`config.mk`:
```
export PLATFORM = ihp-sg13g2
export DESIGN_NAME = password_lock_ctrl
export DESIGN_NICKNAME = d
export VERILOG_FILES = /design/src/rtl/password_lock_ctrl.sv
export SDC_FILE = /design/constraint.sdc
export NUM_CORES = 1
export LEC_CHECK = 0
export BUFFER_PORTS_ARGS = -buffer_cell sg13g2_buf_4
export CAP_MARGIN = 20
export CORE_MARGIN = 20
export CORE_UTILIZATION = 52
export CTS_CLUSTER_DIAMETER = 100
export CTS_CLUSTER_SIZE = 6
export DETAILED_ROUTE_END_ITERATION = 8
export GPL_TIMING_DRIVEN = 0
export PLACE_DENSITY = 0.8
export SLEW_MARGIN = 20
export SYNTH_ARGS = -nofsm -noshare
export SYNTH_HDL_FRONTEND = slang
export SYNTH_SLANG_ARGS = --single-unit
```
`constraint.sdc`:
```
create_clock -name clk -period 1.4 [get_ports clk]
set_input_delay 0.28 -clock clk [delete_from_list [all_inputs] [get_ports clk]]
set_output_delay 0.28 -clock clk [all_outputs]
set_load 0.005 [all_outputs]
```
`src/rtl/password_lock_ctrl.sv`:
```
// Keypad lock controller: compares an entered code against a stored code on
// each enter-button press and drives unlock/alarm. Includes press edge
// detection, a retry limit with timed lockout, timed auto-relock and an
// in-field code change while unlocked.
//
//   state      | meaning
//   -----------+--------------------------------------------------------
//   S_LOCKED   | idle, waiting for a press; counts consecutive bad codes
//   S_UNLOCKED | door released; relock, manual lock, code change or timeout
//   S_LOCKOUT  | retry limit hit; alarm raised, presses ignored until timeout
module password_lock_ctrl #(
   parameter int                     PW_WIDTH       = 17,
   parameter int                     MAX_TRIES      = 3,
   parameter int                     LOCKOUT_CYCLES = 16,
   parameter int                     UNLOCK_CYCLES  = 8,
   parameter logic [PW_WIDTH-1:0]    DEFAULT_PW     = 17'd45675
) (
   input  logic                             clk,
   input  logic                             rst_n,
   input  logic [PW_WIDTH-1:0]              in_password,
   input  logic [PW_WIDTH-1:0]              new_password,
   input  logic                             enter_btn,
   input  logic                             change_req,
   input  logic                             relock,
   output logic                             unlock,
   output logic                             alarm,
   output logic                             locked_out,
   output logic [$clog2(MAX_TRIES+1)-1:0]   fail_count,
   output logic                             pw_changed
);

   localparam int FC_W    = $clog2(MAX_TRIES+1);
   localparam int TMR_MAX = (LOCKOUT_CYCLES > UNLOCK_CYCLES) ? LOCKOUT_CYCLES : UNLOCK_CYCLES;
   localparam int TMR_W   = $clog2(TMR_MAX+1);

   // Timer loads are "cycles - 1" so the output stays high for exactly N cycles.
   localparam logic [TMR_W-1:0] UNL_LOAD = (UNLOCK_CYCLES > 0) ? TMR_W'(UNLOCK_CYCLES-1) : '0;
   localparam logic [TMR_W-1:0] LCK_LOAD = TMR_W'(LOCKOUT_CYCLES-1);
   localparam logic [FC_W-1:0]  FC_LAST  = FC_W'(MAX_TRIES-1);

   typedef enum logic [1:0] {
      S_LOCKED   = 2'd0,
      S_UNLOCKED = 2'd1,
      S_LOCKOUT  = 2'd2
   } state_t;

   state_t                state, state_nxt;
   logic                  enter_q;
   logic [PW_WIDTH-1:0]   stored, stored_nxt;
   logic [TMR_W-1:0]      timer, timer_nxt;
   logic [FC_W-1:0]       fail_nxt;
   logic                  pw_chg_nxt;
   logic                  press;

   // A held button yields a single press; enter_q resets low so a button held
   // through reset release is seen as a press on the first cycle.
   assign press = enter_btn & ~enter_q;

   // State register and all datapath registers.
   always_ff @(posedge clk or negedge rst_n) begin
      if (!rst_n) begin
         state      <= S_LOCKED;
         enter_q    <= 1'b0;
         stored     <= DEFAULT_PW;
         timer      <= '0;
         fail_count <= '0;
         pw_changed <= 1'b0;
      end else begin
         state      <= state_nxt;
         enter_q    <= enter_btn;
         stored     <= stored_nxt;
         timer      <= timer_nxt;
         fail_count <= fail_nxt;
         pw_changed <= pw_chg_nxt;
      end
   end

   // Next-state, timer, retry counter and code-change logic.
   always_comb begin
      state_nxt  = state;
      stored_nxt = stored;
      timer_nxt  = timer;
      fail_nxt   = fail_count;
      pw_chg_nxt = 1'b0;

      case (state)
         S_LOCKED: begin
            if (press) begin
               if (in_password == stored) begin
                  state_nxt = S_UNLOCKED;
                  fail_nxt  = '0;
                  timer_nxt = UNL_LOAD;
               end else if (fail_count >= FC_LAST) begin
                  state_nxt = S_LOCKOUT;
                  fail_nxt  = '0;
                  timer_nxt = LCK_LOAD;
               end else begin
                  fail_nxt  = fail_count + 1'b1;
               end
            end
         end

         S_UNLOCKED: begin
            if (relock) begin
               // relock wins over a same-cycle press, including a code change
               state_nxt = S_LOCKED;
            end else if (press && change_req) begin
               stored_nxt = new_password;
               pw_chg_nxt = 1'b1;
               timer_nxt  = UNL_LOAD;
            end else if (press) begin
               state_nxt = S_LOCKED;
            end else if (UNLOCK_CYCLES > 0) begin
               if (timer == '0) state_nxt = S_LOCKED;
               else             timer_nxt = timer - 1'b1;
            end
         end

         S_LOCKOUT: begin
            if (timer == '0) state_nxt = S_LOCKED;
            else             timer_nxt = timer - 1'b1;
         end

         default: begin
            state_nxt = S_LOCKED;
         end
      endcase
   end

   // Status outputs decoded straight from the state register.
   assign unlock     = (state == S_UNLOCKED);
   assign alarm      = (state == S_LOCKOUT);
   assign locked_out = (state == S_LOCKOUT);

endmodule

```
`ihp-sg13g2_excerpts/config.mk`:
```
# From ihp-sg13g2/config.mk (excerpt)
# A value set with ?= is a default, which the design's own settings replace.
export DONT_USE_CELLS += \
sg13g2_lgcp_1 \
sg13g2_sighold \
sg13g2_slgcp_1 \
sg13g2_dfrbp_2
export IO_PLACER_V ?= Metal2
export IO_PLACER_H ?= Metal3
export CORE_MARGIN ?= 17.5
export PLACE_DENSITY ?= 0.65
export MIN_ROUTING_LAYER    ?= Metal2
export MAX_ROUTING_LAYER    ?= Metal5
```
`ihp-sg13g2_excerpts/tech.lef`:
```
# From ihp-sg13g2/lef/sg13g2_tech.lef (excerpt)
LAYER Metal1
  TYPE ROUTING ;
  DIRECTION HORIZONTAL ;
  PITCH 0.42 ;
  WIDTH 0.16 ;
END Metal1
LAYER Metal2
  TYPE ROUTING ;
  DIRECTION VERTICAL ;
  PITCH 0.48 ;
  WIDTH 0.20 ;
END Metal2
LAYER Metal3
  TYPE ROUTING ;
  DIRECTION HORIZONTAL ;
  PITCH 0.42 ;
  WIDTH 0.20 ;
END Metal3
LAYER Metal4
  TYPE ROUTING ;
  DIRECTION VERTICAL ;
  PITCH 0.48 ;
  WIDTH 0.20 ;
END Metal4
LAYER Metal5
  TYPE ROUTING ;
  DIRECTION HORIZONTAL ;
  PITCH 0.42 ;
  WIDTH 0.20 ;
END Metal5
# From ihp-sg13g2/lef/sg13g2_stdcell.lef (excerpt)
SITE CoreSite
  CLASS CORE ;
  SIZE 0.48 BY 3.78 ;
END CoreSite
```
`ihp-sg13g2_excerpts/setRC.tcl`:
```
# From ihp-sg13g2/setRC.tcl (excerpt)
# kohm/um and pF/um, for estimates until the routed wires are extracted.
set_layer_rc -layer Metal2 -resistance 2.53519E-03 -capacitance 1.69121E-04
set_layer_rc -layer Metal3 -resistance 1.54329E-03 -capacitance 1.82832E-04
set_layer_rc -layer Metal4 -resistance 6.31424E-04 -capacitance 1.66454E-04
set_layer_rc -layer Metal5 -resistance 6.84051E-04 -capacitance 8.57431E-05
set_wire_rc -signal -resistance 2.07259E-03 -capacitance 1.73072E-04
set_wire_rc -clock -resistance 2.48603E-03 -capacitance 1.44812E-04
```
`ihp-sg13g2_excerpts/cells.lib`:
```
/* An excerpt, not the whole library; the values are those that the flow read. Cells: for some kinds
   of gate, the type with the most instances after synthesis of run 1. Some cells of the worst setup
   path after layout of run 1 are included. Some of that path's arcs have their delay table, with
   only the index points near the path's slews and loads. Of an arc's conditions, only those that
   set its delay on the path are kept. The other tables are samples, cut to their first index
   points. Other cells, attributes and tables are omitted. */
/* ihp-sg13g2/lib/sg13g2_stdcell_typ_1p20V_25C.lib */
library (sg13g2_stdcell_typ_1p20V_25C) {
  delay_model : table_lookup;
  capacitive_load_unit (1,pf);
  leakage_power_unit : "1pW";
  time_unit : "1ns";
  voltage_unit : "1V";
  nom_temperature : 25;
  nom_voltage : 1.2;
  operating_conditions (sg13g2_stdcell_typ_1p20V_25C) {
    process : 1;
    temperature : 25;
    voltage : 1.2;
  }
  lu_table_template (TIMING_DELAY_7x7ds1) {
    variable_1 : input_net_transition;
    variable_2 : total_output_net_capacitance;
  }
  power_lut_template (passive_POWER_7x1ds1) {
    variable_1 : input_transition_time;
  }
  cell (sg13g2_a21oi_1) {
    area : 9.072;
    cell_leakage_power : 114.477;
    pin (Y) {
      direction : "output";
      function : "!((A1*A2)+B1)";
    }
    pin (A1) {
      direction : "input";
      capacitance : 0.00301392;
    }
    pin (A2) {
      direction : "input";
      capacitance : 0.00304949;
    }
    pin (B1) {
      direction : "input";
      capacitance : 0.00287829;
    }
  }
  cell (sg13g2_and3_1) {
    area : 12.7008;
    pin (X) {
      direction : "output";
      function : "(A*B*C)";
      timing () {
        related_pin : "B";
        timing_sense : positive_unate;
        timing_type : combinational;
        cell_rise (TIMING_DELAY_7x7ds1) {
          index_1 ("0.0186, 0.0966, 0.174");
          index_2 ("0.001, 0.0234, 0.039");
          values ( \
            "0.0991048, 0.174572, 0.218677", \
            "0.129781, 0.205969, 0.250111", \
            "0.152556, 0.230409, 0.27465" \
          );
        }
      }
    }
    pin (A) {
      direction : "input";
      capacitance : 0.00253572;
    }
    pin (B) {
      direction : "input";
      capacitance : 0.00251441;
    }
    pin (C) {
      direction : "input";
      capacitance : 0.00252248;
    }
  }
  cell (sg13g2_buf_4) {
    area : 14.5152;
    pin (X) {
      direction : "output";
      function : "A";
      timing () {
        related_pin : "A";
        timing_sense : positive_unate;
        timing_type : combinational;
        cell_rise (TIMING_DELAY_7x7ds1) {
          index_1 ("0.0186, 0.0966");
          index_2 ("0.001, 0.0936");
          values ( \
            "0.0708627, 0.146472", \
            "0.112562, 0.189354" \
          );
        }
      }
    }
    pin (A) {
      direction : "input";
      capacitance : 0.00370215;
    }
  }
  cell (sg13g2_dfrbpq_1) {
    area : 48.9888;
    cell_leakage_power : 510.516;
    pin (Q) {
      direction : "output";
      function : "IQ";
      timing () {
        related_pin : "CLK";
        timing_sense : non_unate;
        timing_type : rising_edge;
        cell_fall (TIMING_DELAY_7x7ds1) {
          index_1 ("0.0186, 0.0966");
          index_2 ("0.001, 0.0234, 0.039");
          values ( \
            "0.154285, 0.209118, 0.243731", \
            "0.191894, 0.246853, 0.281603" \
          );
        }
      }
    }
    pin (CLK) {
      direction : "input";
      capacitance : 0.00276968;
      internal_power () {
        rise_power (passive_POWER_7x1ds1) {
          index_1 ("0.0186, 0.0966, 0.174");
          values ( \
            "0.0110468, 0.0106605, 0.0106869" \
          );
        }
      }
    }
    pin (D) {
      direction : "input";
      capacitance : 0.00141962;
    }
    pin (RESET_B) {
      direction : "input";
      capacitance : 0.00508666;
    }
    ff (IQ,IQN) {
      clear : "RESET_B'";
      clocked_on : "CLK";
      next_state : "D";
    }
  }
  cell (sg13g2_mux2_1) {
    area : 18.144;
    pin (X) {
      direction : "output";
      function : "(!S*A0)+(S*A1)";
      timing () {
        related_pin : "S";
        timing_sense : negative_unate;
        timing_type : combinational;
        when : "(A0 * !A1)";
        cell_fall (TIMING_DELAY_7x7ds1) {
          index_1 ("0.0186, 0.0966, 0.174");
          index_2 ("0.001, 0.0234");
          values ( \
            "0.138607, 0.204684", \
            "0.171992, 0.237997", \
            "0.193266, 0.259153" \
          );
        }
      }
    }
    pin (A0) {
      direction : "input";
      capacitance : 0.00278055;
    }
    pin (A1) {
      direction : "input";
      capacitance : 0.00288461;
    }
    pin (S) {
      direction : "input";
      capacitance : 0.00505031;
    }
  }
  cell (sg13g2_nand2b_2) {
    area : 14.5152;
    pin (Y) {
      direction : "output";
      function : "!(!A_N*B)";
      timing () {
        related_pin : "A_N";
        timing_sense : positive_unate;
        timing_type : combinational;
        cell_fall (TIMING_DELAY_7x7ds1) {
          index_1 ("0.0186, 0.0966");
          index_2 ("0.001, 0.0468");
          values ( \
            "0.0842136, 0.188233", \
            "0.122387, 0.226631" \
          );
        }
      }
    }
    pin (A_N) {
      direction : "input";
      capacitance : 0.00219968;
    }
    pin (B) {
      direction : "input";
      capacitance : 0.00561566;
    }
  }
  cell (sg13g2_nor2_1) {
    area : 7.2576;
    cell_leakage_power : 82.9235;
    pin (Y) {
      direction : "output";
      function : "!(A+B)";
    }
    pin (A) {
      direction : "input";
      capacitance : 0.00304068;
    }
    pin (B) {
      direction : "input";
      capacitance : 0.00291906;
    }
  }
}
```
Use of the excerpt's cells after synthesis of run 1
Cells by type: dfrbpq_1 (count 28, area of all instances 1371.7 um2); nor2_1 (count 13, area of all instances 94.3 um2); a21oi_1 (count 12, area of all instances 108.9 um2); mux2_1 (count 10, area of all instances 181.4 um2); and3_1 (count 1, area of all instances 12.7 um2); types not in the excerpt (21) (count 82, area of all instances 880.0 um2); all cells (count 146, area of all instances 2649.0 um2).

Cell delays on the worst setup path of the routed design of run 1
Extracted parasitics: loads include the wires, and delays are computed at the effective capacitance, not at the whole load.

Path type: reg2reg. Launch clock arrival: 0.1968 ns.

Arc by arc: dfrbpq_1 (pins CLK -> Q, transitions rise -> fall, wire delay to the input 0.0000 ns, input transition 0.0463 ns, fanout 5, output load 0.0190 pF, arc delay 0.2116 ns, output arrival 0.4084 ns); nand2b_2 (pins A_N -> Y, transitions fall -> fall, wire delay to the input 0.0001 ns, input transition 0.0660 ns, fanout 5, output load 0.0182 pF, arc delay 0.1464 ns, output arrival 0.5549 ns); nor2_1 (pins B -> Y, transitions fall -> rise, wire delay to the input 0.0001 ns, input transition 0.0752 ns, fanout 2, output load 0.0074 pF, arc delay 0.0927 ns, output arrival 0.6477 ns); and3_1 (pins B -> X, transitions rise -> rise, wire delay to the input 0.0000 ns, input transition 0.0851 ns, fanout 1, output load 0.0063 pF, arc delay 0.1433 ns, output arrival 0.7910 ns); buf_2 (pins A -> X, transitions rise -> rise, wire delay to the input 0.0001 ns, input transition 0.0447 ns, fanout 2, output load 0.0162 pF, arc delay 0.0918 ns, output arrival 0.8830 ns); buf_4 (pins A -> X, transitions rise -> rise, wire delay to the input 0.0001 ns, input transition 0.0438 ns, fanout 8, output load 0.0510 pF, arc delay 0.1252 ns, output arrival 1.0082 ns); buf_2 (pins A -> X, transitions rise -> rise, wire delay to the input 0.0004 ns, input transition 0.0658 ns, fanout 3, output load 0.0158 pF, arc delay 0.1015 ns, output arrival 1.1101 ns); buf_4 (pins A -> X, transitions rise -> rise, wire delay to the input 0.0001 ns, input transition 0.0437 ns, fanout 8, output load 0.0377 pF, arc delay 0.1140 ns, output arrival 1.2242 ns); mux2_1 (pins S -> X, transitions rise -> fall, wire delay to the input 0.0009 ns, input transition 0.0530 ns, fanout 1, output load 0.0019 pF, arc delay 0.1559 ns, output arrival 1.3810 ns).

Arrival time: 1.3810 ns. Required time: 1.4877 ns. Setup slack: 0.1067 ns.

==> run_summary.xml, run 1 <==
<?xml version="1.0" encoding="UTF-8"?>
<metrics>
  <group name="floorplan">
    <metric name="die-area" unit="um^2">12400</metric>
    <metric name="placeable_core_area" unit="um^2">4834</metric>
    <metric name="tap_cells" unit="">0</metric>
    <metric name="row_count" unit="">18</metric>
    <metric name="die_width" unit="um">111.4</metric>
    <metric name="chipHeight" unit="um">111.4</metric>
    <metric name="initial_utilization" unit="">0.5480</metric>
    <metric name="boundaryPins" unit="">45</metric>
  </group>
  <group name="yosys">
    <metric name="postSynthCellCount" unit="">146</metric>
    <metric name="synth.ff_latch_count" unit="">28</metric>
    <metric name="synth.top_cell.area_share" unit="">0.5178</metric>
    <metric name="mappedNetlistNets" unit="">185</metric>
    <metric name="synth.yosys.seq_area_share" unit="">0.5178</metric>
    <metric name="synthTopCellsByArea" unit="">sg13g2_dfrbpq_1 (52%), sg13g2_mux2_1 (6.8%), sg13g2_xnor2_1 (4.9%), sg13g2_xor2_1 (4.4%), sg13g2_a21oi_1 (4.1%)</metric>
    <metric name="yosysWarnings" unit="">1</metric>
    <metric name="synth.avg_cell_area" unit="um^2">18.14</metric>
    <metric name="yosys.area.top_type" unit="">sg13g2_dfrbpq_1</metric>
    <metric name="syn-cell-area" unit="um^2">2649</metric>
    <metric name="post_synth_num_cell_types" unit="">26</metric>
  </group>
  <group name="clock_network">
    <metric name="cts_hold_buf" unit="">0</metric>
    <metric name="cts.sink_count" unit="">28</metric>
    <metric name="htreeDepth" unit="">2</metric>
    <metric name="numCtsBuffers" unit="">5</metric>
    <metric name="worst_setup_hold_path_clk_slew" unit="ns">0.05</metric>
    <metric name="clk_root_buffer_cell" unit="">sg13g2_buf_4</metric>
    <metric name="tritoncts" unit="">done</metric>
    <metric name="cts-root-to-sink-buffers" unit="">2</metric>
    <metric name="clkLatencyLatePin" unit="ns">0.20</metric>
  </group>
  <group name="sta">
    <metric name="fanout_violations" unit="">0</metric>
    <metric name="final_setup_skew" unit="ns">0.001736</metric>
    <metric name="timing.final.hold_violations" unit="">0</metric>
    <metric name="final_min_period_over_clock_period" unit="">0.9238</metric>
    <metric name="post-route-min-period" unit="ns">1.293</metric>
    <metric name="final-setup-viol-count" unit="">0</metric>
    <metric name="post-route-worst-setup-slack" unit="ns">0.1067</metric>
    <metric name="max_slew.worst_pin.slew" unit="ns">0.3577</metric>
    <metric name="upper_clock_frequency_limit" unit="MHz">773.2</metric>
    <metric name="worst_slew_margin_rel" unit="">0.8573</metric>
    <metric name="hold-worst-slack" unit="ns">0.1724</metric>
    <metric name="rsz0062_at_grt" unit="">no</metric>
    <metric name="timing_max_transition_violations_final" unit="">0</metric>
  </group>
  <group name="global_routing">
    <metric name="grt_first_pass_wirelength" unit="mm">8.294</metric>
    <metric name="globalRoute.busiestLayer" unit="">Metal2</metric>
    <metric name="globalRoute.totalOverflow" unit="">0</metric>
    <metric name="grt_start_max_net_pins" unit="">9</metric>
    <metric name="first_global_vias" unit="">1311</metric>
    <metric name="grtUsagemetal3" unit="">0.09463</metric>
    <metric name="global_route.usage.metal2" unit="">0.1639</metric>
    <metric name="grt_usage" unit="">0.06234</metric>
    <metric name="grt_antenna_before_repair" unit="">0</metric>
    <metric name="global_route.usage.metal4" unit="">0</metric>
  </group>
  <group name="placed_design">
    <metric name="buffer_ports.inserted" unit="">44</metric>
    <metric name="gpl.final_weighted_congestion" unit="">0.5443</metric>
    <metric name="place_inst" unit="">198</metric>
    <metric name="pre_cts_ws" unit="ns">-0.2040</metric>
    <metric name="dp_hpwl" unit="mm">4.433</metric>
  </group>
  <group name="setup_path">
    <metric name="critical-path-max-stage-delay" unit="ns">0.21</metric>
    <metric name="worst_ep_arrival_time" unit="ns">1.38</metric>
    <metric name="startpoint_type" unit="">register</metric>
    <metric name="critPathSlowestCell" unit="">sg13g2_dfrbpq_1</metric>
    <metric name="timing.critical_path.to_type" unit="">register</metric>
    <metric name="worst_path_required" unit="ns">1.49</metric>
    <metric name="critical_path_peak_fanout" unit="">8</metric>
    <metric name="crit_path_cell_trace" unit="">nand2b_2, nor2_1, and3_1, buf_2, buf_4, buf_2, buf_4, mux2_1</metric>
    <metric name="critPathKind" unit="">reg -&gt; reg</metric>
  </group>
  <group name="routing">
    <metric name="wl_per_cell" unit="um">25.47</metric>
    <metric name="vias" unit="">1221</metric>
    <metric name="routed_via_count_divided_by_cell_count" unit="">5.927</metric>
    <metric name="antenna_left" unit="">0</metric>
    <metric name="total_wirelength" unit="mm">5.246</metric>
    <metric name="drt-pass1-iter-count" unit="">4</metric>
    <metric name="drc" unit="">0</metric>
    <metric name="detailedRoute.firstIterationViolations" unit="">61</metric>
  </group>
  <group name="final_layout">
    <metric name="final_cell_mix" unit="">sg13g2_buf_4 (52), sg13g2_dfrbpq_1 (28), sg13g2_nor2_1 (13)</metric>
    <metric name="stdcell_count" unit="">206</metric>
    <metric name="filler_cell_count" unit="">223</metric>
    <metric name="num_antenna_cells" unit="">0</metric>
    <metric name="drive_gt1_frac" unit="">0.2864</metric>
    <metric name="fin_nets" unit="">247</metric>
    <metric name="final_common_cell" unit="">sg13g2_buf_4</metric>
    <metric name="area_growth_syn_to_layout" unit="%">30.96</metric>
    <metric name="multiInputGateArea" unit="um^2">1227</metric>
    <metric name="layout.area.seq" unit="um^2">1372</metric>
  </group>
  <group name="power">
    <metric name="vdd.ir_drop.worst" unit="mV">3.642</metric>
    <metric name="cellLeakagePower" unit="nW">110.4</metric>
    <metric name="power_dens_cells" unit="nW/um^2">584.4</metric>
    <metric name="p_total" unit="W">0.002027</metric>
  </group>
  <group name="run_status">
    <metric name="status" unit="">completed</metric>
  </group>
  <group name="run">
    <metric name="cap_viol_max_count" unit="">0</metric>
  </group>
  <group name="min_path">
    <metric name="min_path_type" unit="">in -&gt; reg</metric>
  </group>
</metrics>
==> worst max-delay path: cells and delay by family, from the launching register on <==
kind                   cells  cell delay [ns]
AND/OR/NAND/NOR            3             0.38
buffers and inverters      4             0.43
flip-flops                 1             0.21
multiplexers               1             0.16
==> layer usage <==
metal   wire [um]  up-vias  share of wire
Metal5          0        -              0
Metal4        147        0          0.028
Metal3       2307       28           0.44
Metal2       2791      541           0.53
Metal1          -      652              -
==> sequential cells by signal, indices dropped and copies added (netlist names) <==
register / flops
timer: 5
pw_changed: 1
fail_count: 2
stored: 17
state: 2
enter_q: 1
==> cells in the mapped netlist <==
cell type / n
sg13g2_a21oi_1: 12
sg13g2_and4_1: 2
sg13g2_nand2_1: 5
sg13g2_nand3_1: 4
sg13g2_nor3_1: 6
sg13g2_a21o_2: 1
sg13g2_nor4_1: 4
sg13g2_or4_1: 2
sg13g2_nor2b_1: 1
sg13g2_mux2_1: 10
sg13g2_nand3b_1: 1
sg13g2_or2_1: 3
sg13g2_buf_1: 1
sg13g2_o21ai_1: 12
sg13g2_xor2_1: 8
sg13g2_and2_1: 2
sg13g2_nor4_2: 1
sg13g2_dfrbpq_1: 28
sg13g2_buf_2: 3
sg13g2_inv_1: 4
sg13g2_nor2_1: 13
sg13g2_or3_1: 1
sg13g2_nand2b_1: 8
sg13g2_a21o_1: 4
sg13g2_xnor2_1: 9
sg13g2_and3_1: 1
==> cells by family after synthesis <==
| group | count (synthesis) | synth area share |
|---|---|---|
| flip-flops | 28 | 0.5178 |
| AO/OA/AOI/OAI | 29 | 0.1068 |
| multiplexers | 10 | 0.06849 |
| buffers and inverters | 8 | 0.02123 |
| AND/OR/NAND/NOR | 54 | 0.1925 |
| XOR/XNOR | 17 | 0.09315 |
==> report_power, final <==
group	internal (W)	switching [W]
registers	0.00123	0.0000668
logic	0.000264	0.000180
clock network	0.000132	0.000158
==> stage by stage <==
stage	TNS, ns	instance area, um^2	util
6_report	0	3469	0.7177
5_1_grt	0	3469	0.7177
4_1_cts	0	3422	0.7080
3_5_place_dp	-1.414	3346	0.6922
3_3_place_gp	-0.008369	3288	0.6802
2_1_floorplan	0	2649	-
==> final cells by class <==
type / instances / share of cell area
multi-input cells: 110 / 0.3536
flip-flops and latches: 28 / 0.3954
repair buffers: 55 / 0.2139
inverters: 4 / 0.006276
plain buffers: 4 / 0.009937
clock buffers: 5 / 0.02092
==> path summary, 6_finish.rpt <==
path                                    to  depth (start not counted)  slack (ns)       from
worst max-delay path            stored[14]                          8        0.11   state[1]
worst min-delay path               enter_q                          1        0.17  enter_btn
worst max register to register  stored[14]                          8        0.11   state[1]
worst min register to register    timer[4]                          2        0.29   timer[4]
max in group asynchronous          enter_q                          4        0.48      rst_n
min in group asynchronous         timer[4]                          2        0.37      rst_n
==> what timing repair did <==
action / CTS / global route
setup buffers: 0 / 3
gates resized for setup: 2 / 4
pin swaps: 0 / 1
endpoints found under the setup margin: 9 / 11
Power figures use the tool's default switching activity.
==> run 2: changes to the inputs <==
Settings changed: GPL_TIMING_DRIVEN 0 to unset.
==> run_summary.xml, run 2 (synthesized netlist as in run 1, its figures left out) <==
<?xml version="1.0" encoding="UTF-8"?>
<metrics>
  <group name="run_status">
    <metric name="status" unit="">completed</metric>
  </group>
  <group name="setup_path">
    <metric name="regToRegStartpoint" unit="">stored[5]</metric>
    <metric name="worst_path_required" unit="ns">1.48</metric>
    <metric name="critical_path_peak_fanout" unit="">5</metric>
    <metric name="worst_ep_arrival_time" unit="ns">1.37</metric>
    <metric name="crit_path_cell_trace" unit="">xnor2_1, nor4_2, nand3_1, o21ai_1, a21o_2, mux2_1</metric>
    <metric name="critPathSlowestCell" unit="">sg13g2_nand3_1</metric>
    <metric name="r2r_slack" unit="ns">0.11</metric>
    <metric name="r2r-end" unit="">timer[3]</metric>
    <metric name="reg2regPathDepth" unit="">6</metric>
    <metric name="timing.critical_path.max_delay_family" unit="">simple AND/OR/NAND/NOR gates</metric>
    <metric name="startpoint_type" unit="">register</metric>
    <metric name="critPathKind" unit="">reg -&gt; reg</metric>
    <metric name="timing.critical_path.to_type" unit="">register</metric>
    <metric name="critical_path.n_buffers_inverters" unit="">0</metric>
    <metric name="critical-path-max-stage-delay" unit="ns">0.22</metric>
  </group>
  <group name="final_layout">
    <metric name="reg.largest.list" unit="">stored x17, timer x5</metric>
    <metric name="filler_cell_count" unit="">229</metric>
    <metric name="layout.area.seq" unit="um^2">1372</metric>
    <metric name="final_cell_mix" unit="">sg13g2_buf_4 (49), sg13g2_dfrbpq_1 (28), sg13g2_nor2_1 (13)</metric>
    <metric name="area_growth_syn_to_layout" unit="%">27.81</metric>
    <metric name="final_common_cell" unit="">sg13g2_buf_4</metric>
    <metric name="multiInputGateArea" unit="um^2">1221</metric>
    <metric name="drive_gt1_frac" unit="">0.2613</metric>
    <metric name="top_register" unit="">stored</metric>
    <metric name="largest_register_ff_count" unit="">17</metric>
    <metric name="num_antenna_cells" unit="">0</metric>
    <metric name="stdcell_count" unit="">199</metric>
    <metric name="fin_nets" unit="">240</metric>
  </group>
  <group name="global_routing">
    <metric name="globalRoute.totalOverflow" unit="">0</metric>
    <metric name="grt_antenna_before_repair" unit="">0</metric>
    <metric name="grt_first_pass_wirelength" unit="mm">8.575</metric>
    <metric name="grt_start_max_net_pins" unit="">9</metric>
    <metric name="first_global_vias" unit="">1326</metric>
    <metric name="grt_usage" unit="">0.06436</metric>
  </group>
  <group name="routing">
    <metric name="detailedRoute.firstIterationViolations" unit="">95</metric>
    <metric name="total_wirelength" unit="mm">5.499</metric>
    <metric name="antenna_left" unit="">0</metric>
    <metric name="drc" unit="">0</metric>
    <metric name="wl_per_cell" unit="um">27.63</metric>
    <metric name="vias" unit="">1232</metric>
    <metric name="drt-pass1-iter-count" unit="">4</metric>
    <metric name="routed_via_count_divided_by_cell_count" unit="">6.191</metric>
  </group>
  <group name="sta">
    <metric name="max_slew.worst_pin.slew" unit="ns">0.3463</metric>
    <metric name="upper_clock_frequency_limit" unit="MHz">776.1</metric>
    <metric name="rsz0062_at_grt" unit="">no</metric>
    <metric name="worst_slew_margin_rel" unit="">0.8619</metric>
    <metric name="timing_max_transition_violations_final" unit="">0</metric>
    <metric name="fin_tns_setup" unit="ns">0</metric>
    <metric name="final_min_period_over_clock_period" unit="">0.9203</metric>
    <metric name="timing.final.hold_violations" unit="">0</metric>
    <metric name="post-route-min-period" unit="ns">1.288</metric>
    <metric name="final-setup-viol-count" unit="">0</metric>
    <metric name="fanout_violations" unit="">0</metric>
    <metric name="final_setup_skew" unit="ns">0.002005</metric>
  </group>
  <group name="clock_network">
    <metric name="clkLatencyLatePin" unit="ns">0.19</metric>
    <metric name="htreeDepth" unit="">2</metric>
    <metric name="cts-root-to-sink-buffers" unit="">2</metric>
    <metric name="worst_setup_hold_path_clk_slew" unit="ns">0.05</metric>
    <metric name="cts.sink_count" unit="">28</metric>
    <metric name="clk_root_buffer_cell" unit="">sg13g2_buf_4</metric>
    <metric name="numCtsBuffers" unit="">5</metric>
    <metric name="tritoncts" unit="">done</metric>
    <metric name="cts_hold_buf" unit="">0</metric>
  </group>
  <group name="min_path">
    <metric name="hold_path_startpoint" unit="">enter_btn</metric>
    <metric name="min_path_type" unit="">in -&gt; reg</metric>
    <metric name="whs_path_depth" unit="">1</metric>
    <metric name="worst_hold_path.endpoint" unit="">enter_q</metric>
  </group>
  <group name="placed_design">
    <metric name="buffer_ports.inserted" unit="">44</metric>
    <metric name="gpl.final_weighted_congestion" unit="">0.5393</metric>
    <metric name="place_inst" unit="">194</metric>
    <metric name="dp_hpwl" unit="mm">4.421</metric>
  </group>
  <group name="floorplan">
    <metric name="die-area" unit="um^2">12400</metric>
    <metric name="chipHeight" unit="um">111.4</metric>
    <metric name="die_width" unit="um">111.4</metric>
    <metric name="row_count" unit="">18</metric>
    <metric name="placeable_core_area" unit="um^2">4834</metric>
    <metric name="boundaryPins" unit="">45</metric>
    <metric name="initial_utilization" unit="">0.5480</metric>
    <metric name="tap_cells" unit="">0</metric>
  </group>
  <group name="power">
    <metric name="cellLeakagePower" unit="nW">114.5</metric>
    <metric name="vdd.ir_drop.worst" unit="mV">4.803</metric>
    <metric name="power_dens_cells" unit="nW/um^2">602.4</metric>
  </group>
  <group name="run">
    <metric name="cap_viol_max_count" unit="">0</metric>
  </group>
</metrics>
## run 2: changes by cell type in the layout (fill, tap and decap cells not counted), sizes merged
cell,before,now
buf,64,57
## run 2: cell type report
type / instances / share of cell area
clock buffers: 5 / 0.02144
repair buffers: 52 / 0.2063
multi-input cells: 110 / 0.3607
flip-flops and latches: 28 / 0.4051
inverters: 4 / 0.006431
## run 2: per-stage QoR
step	power, W	worst slack (ns)	instance area [um^2]	utilization	hold WS (ns)
2_1_floorplan	0.001552	0.1899	2649	-	0.2594
6_report	0.002039	0.1116	3386	0.7005	0.1771
3_3_place_gp	0.001728	0.05130	3313	0.6854	0.2840
5_1_grt	0.002124	0.001891	3386	0.7005	0.1612
4_1_cts	0.002048	0.1265	3386	0.7005	0.1705
3_5_place_dp	0.001752	0.006592	3313	0.6854	0.2829
## run 2: how the worst max path moves through the flow
stage | from | to | slack [ns] | cells after the start
2_1_floorplan | in_password[5] | timer[0] | 0.19 | 6
3_3_place_gp | in_password[5] | timer[0] | 0.05 | 7
3_5_place_dp | in_password[13] | timer[3] | 0.007 | 7
4_1_cts | stored[5] | timer[3] | 0.13 | 6
5_1_grt | stored[13] | timer[3] | 0.002 | 6
6_report | stored[5] | timer[3] | 0.11 | 6
## run 2: report_power, final
part           internal [W]  switching [W]
clock              0.000132       0.000161
combinational      0.000255       0.000190
sequential          0.00123      0.0000749
total               0.00161       0.000426
## run 2: worst reg2reg max path, stage by stage, from the launching register on
cell             delay (ns)
sg13g2_dfrbpq_1        0.20
sg13g2_xnor2_1         0.12
sg13g2_nor4_2          0.15
sg13g2_nand3_1         0.22
sg13g2_o21ai_1         0.15
sg13g2_a21o_2          0.17
sg13g2_mux2_1          0.17
## run 2: what timing repair did
item	4_1_cts	5_1_grt
setup endpoints to repair	0	2
setup buffers	0	0
hold endpoints to repair	0	0
gates resized for setup	0	0
## run 2: routing by layer
metal / vias up / global-route usage / wire length, um
Metal2: 571 / 0.1718 / 3016
Metal3: 24 / 0.09579 / 2404
Metal4: 0 / 0 / 78
Metal5: - / 0 / 0
Metal1: 637 / - / -
==> run 3: changes to the inputs <==
Settings changed: CORE_UTILIZATION 52 to 33, PLACE_DENSITY 0.8 to unset.
==> run_summary.xml, run 3 (synthesized netlist as in run 1, its figures left out) <==
<?xml version="1.0" encoding="UTF-8"?>
<metrics>
  <group name="run_status">
    <metric name="status" unit="">completed</metric>
  </group>
  <group name="setup_path">
    <metric name="startpoint_type" unit="">register</metric>
    <metric name="worst_path_required" unit="ns">1.48</metric>
    <metric name="timing.critical_path.to_type" unit="">register</metric>
    <metric name="timing.critical_path.max_delay_family" unit="">simple AND/OR/NAND/NOR gates</metric>
    <metric name="critical_path.n_buffers_inverters" unit="">0</metric>
    <metric name="critical_path_peak_fanout" unit="">5</metric>
    <metric name="critical-path-max-stage-delay" unit="ns">0.21</metric>
    <metric name="crit_path_cell_trace" unit="">xnor2_1, nor4_2, nand3_1, o21ai_1, a21o_2, mux2_1</metric>
    <metric name="critPathSlowestCell" unit="">sg13g2_nand3_1</metric>
    <metric name="worst_ep_arrival_time" unit="ns">1.35</metric>
    <metric name="r2r_slack" unit="ns">0.13</metric>
    <metric name="critPathKind" unit="">reg -&gt; reg</metric>
  </group>
  <group name="routing">
    <metric name="vias" unit="">1204</metric>
    <metric name="wl_per_cell" unit="um">26.46</metric>
    <metric name="total_wirelength" unit="mm">5.372</metric>
    <metric name="detailedRoute.firstIterationViolations" unit="">47</metric>
    <metric name="drc" unit="">0</metric>
    <metric name="routed_via_count_divided_by_cell_count" unit="">5.931</metric>
    <metric name="drt-pass1-iter-count" unit="">4</metric>
    <metric name="antenna_left" unit="">0</metric>
  </group>
  <group name="sta">
    <metric name="final_setup_skew" unit="ns">0.002817</metric>
    <metric name="worst_slew_margin_rel" unit="">0.8724</metric>
    <metric name="max_slew.worst_pin.slew" unit="ns">0.3199</metric>
    <metric name="final_min_period_over_clock_period" unit="">0.9083</metric>
    <metric name="timing_max_transition_violations_final" unit="">0</metric>
    <metric name="timing.final.hold_violations" unit="">0</metric>
    <metric name="post-route-min-period" unit="ns">1.272</metric>
    <metric name="hold-worst-slack" unit="ns">0.1785</metric>
    <metric name="fanout_violations" unit="">0</metric>
    <metric name="upper_clock_frequency_limit" unit="MHz">786.4</metric>
    <metric name="rsz0062_at_grt" unit="">no</metric>
    <metric name="final-setup-viol-count" unit="">0</metric>
  </group>
  <group name="floorplan">
    <metric name="placeable_core_area" unit="um^2">7425</metric>
    <metric name="die_width" unit="um">129.6</metric>
    <metric name="boundaryPins" unit="">45</metric>
    <metric name="row_count" unit="">22</metric>
    <metric name="tap_cells" unit="">0</metric>
    <metric name="initial_utilization" unit="">0.3568</metric>
    <metric name="die-area" unit="um^2">16790</metric>
    <metric name="chipHeight" unit="um">129.6</metric>
  </group>
  <group name="final_layout">
    <metric name="num_antenna_cells" unit="">0</metric>
    <metric name="final_cell_mix" unit="">sg13g2_buf_4 (49), sg13g2_dfrbpq_1 (28), sg13g2_nor2_1 (13)</metric>
    <metric name="top_register" unit="">stored</metric>
    <metric name="area_growth_syn_to_layout" unit="%">29.66</metric>
    <metric name="largest_register_ff_count" unit="">17</metric>
    <metric name="final_common_cell" unit="">sg13g2_buf_4</metric>
    <metric name="fin_nets" unit="">244</metric>
    <metric name="drive_gt1_frac" unit="">0.2709</metric>
    <metric name="reg.largest.list" unit="">stored x17, timer x5</metric>
    <metric name="postLayoutCoreUtil" unit="">0.4626</metric>
    <metric name="stdcell_count" unit="">203</metric>
    <metric name="filler_cell_count" unit="">441</metric>
  </group>
  <group name="clock_network">
    <metric name="clkLatencyLatePin" unit="ns">0.19</metric>
    <metric name="clk_root_buffer_cell" unit="">sg13g2_buf_4</metric>
    <metric name="cts_hold_buf" unit="">0</metric>
    <metric name="cts.sink_count" unit="">28</metric>
    <metric name="htreeDepth" unit="">2</metric>
    <metric name="tritoncts" unit="">done</metric>
    <metric name="numCtsBuffers" unit="">5</metric>
    <metric name="cts_setup_buffers" unit="">0</metric>
    <metric name="worst_setup_hold_path_clk_slew" unit="ns">0.05</metric>
    <metric name="cts-root-to-sink-buffers" unit="">2</metric>
    <metric name="post_cts.resized_instances" unit="">0</metric>
  </group>
  <group name="min_path">
    <metric name="min_path_type" unit="">in -&gt; reg</metric>
  </group>
  <group name="global_routing">
    <metric name="grt_first_pass_wirelength" unit="mm">8.575</metric>
    <metric name="grt_start_max_net_pins" unit="">9</metric>
    <metric name="first_global_vias" unit="">1362</metric>
    <metric name="globalRoute.totalOverflow" unit="">0</metric>
    <metric name="grt_antenna_before_repair" unit="">0</metric>
    <metric name="grt_usage" unit="">0.04750</metric>
  </group>
  <group name="power">
    <metric name="vdd.ir_drop.worst" unit="mV">6.530</metric>
    <metric name="power_dens_cells" unit="nW/um^2">592.6</metric>
    <metric name="cellLeakagePower" unit="nW">271.6</metric>
  </group>
  <group name="placed_design">
    <metric name="gpl.final_weighted_congestion" unit="">0.5562</metric>
    <metric name="place_inst" unit="">198</metric>
    <metric name="dp_hpwl" unit="mm">4.525</metric>
    <metric name="buffer_ports.inserted" unit="">44</metric>
  </group>
  <group name="run">
    <metric name="cap_viol_max_count" unit="">0</metric>
  </group>
</metrics>
-- run 3: where the power goes --
group	internal, W	switching [W]
clock network	0.000132	0.000159
registers	0.00123	0.0000709
logic	0.000258	0.000190
total	0.00162	0.000419
-- run 3: layer usage --
metal | up-vias | wire [um] | global-route usage | part of all wire
Metal1 | 646 | - | - | -
Metal2 | 540 | 2593 | 0.1041 | 0.48
Metal3 | 16 | 2711 | 0.08752 | 0.50
Metal4 | 2 | 42 | 0 | 0.0078
Metal5 | - | 25 | 0 | 0.0047
-- run 3: layout make-up --
class | instances | area (um^2) | area share
clock buffer | 5 | 72.58 | 0.02113
inverter | 4 | 21.77 | 0.006339
multi-input combinational | 110 | 1221 | 0.3555
sequential | 28 | 1372 | 0.3994
timing repair buffer | 56 | 747.5 | 0.2176
-- run 3: final timing paths --
kind | to | depth (start not counted) | startpoint
min | enter_q | 1 | enter_btn
min in group asynchronous | stored[2] | 1 | rst_n
max reg2reg | timer[0] | 6 | stored[3]
min reg2reg | timer[4] | 2 | timer[4]
max | timer[0] | 6 | stored[3]
max in group asynchronous | stored[16] | 3 | rst_n
-- run 3: metrics by stage --
step	power (W)	setup slack [ns]	instance area (um^2)	setup TNS (ns)
6_report	0.002035	0.1284	3435	0
5_1_grt	0.002127	0.04864	3435	0
4_1_cts	0.002048	0.1317	3435	0
3_5_place_dp	0.001756	-0.001950	3362	-0.001950
3_3_place_gp	0.001743	0.04565	3362	0
2_1_floorplan	0.001552	0.1899	2649	0
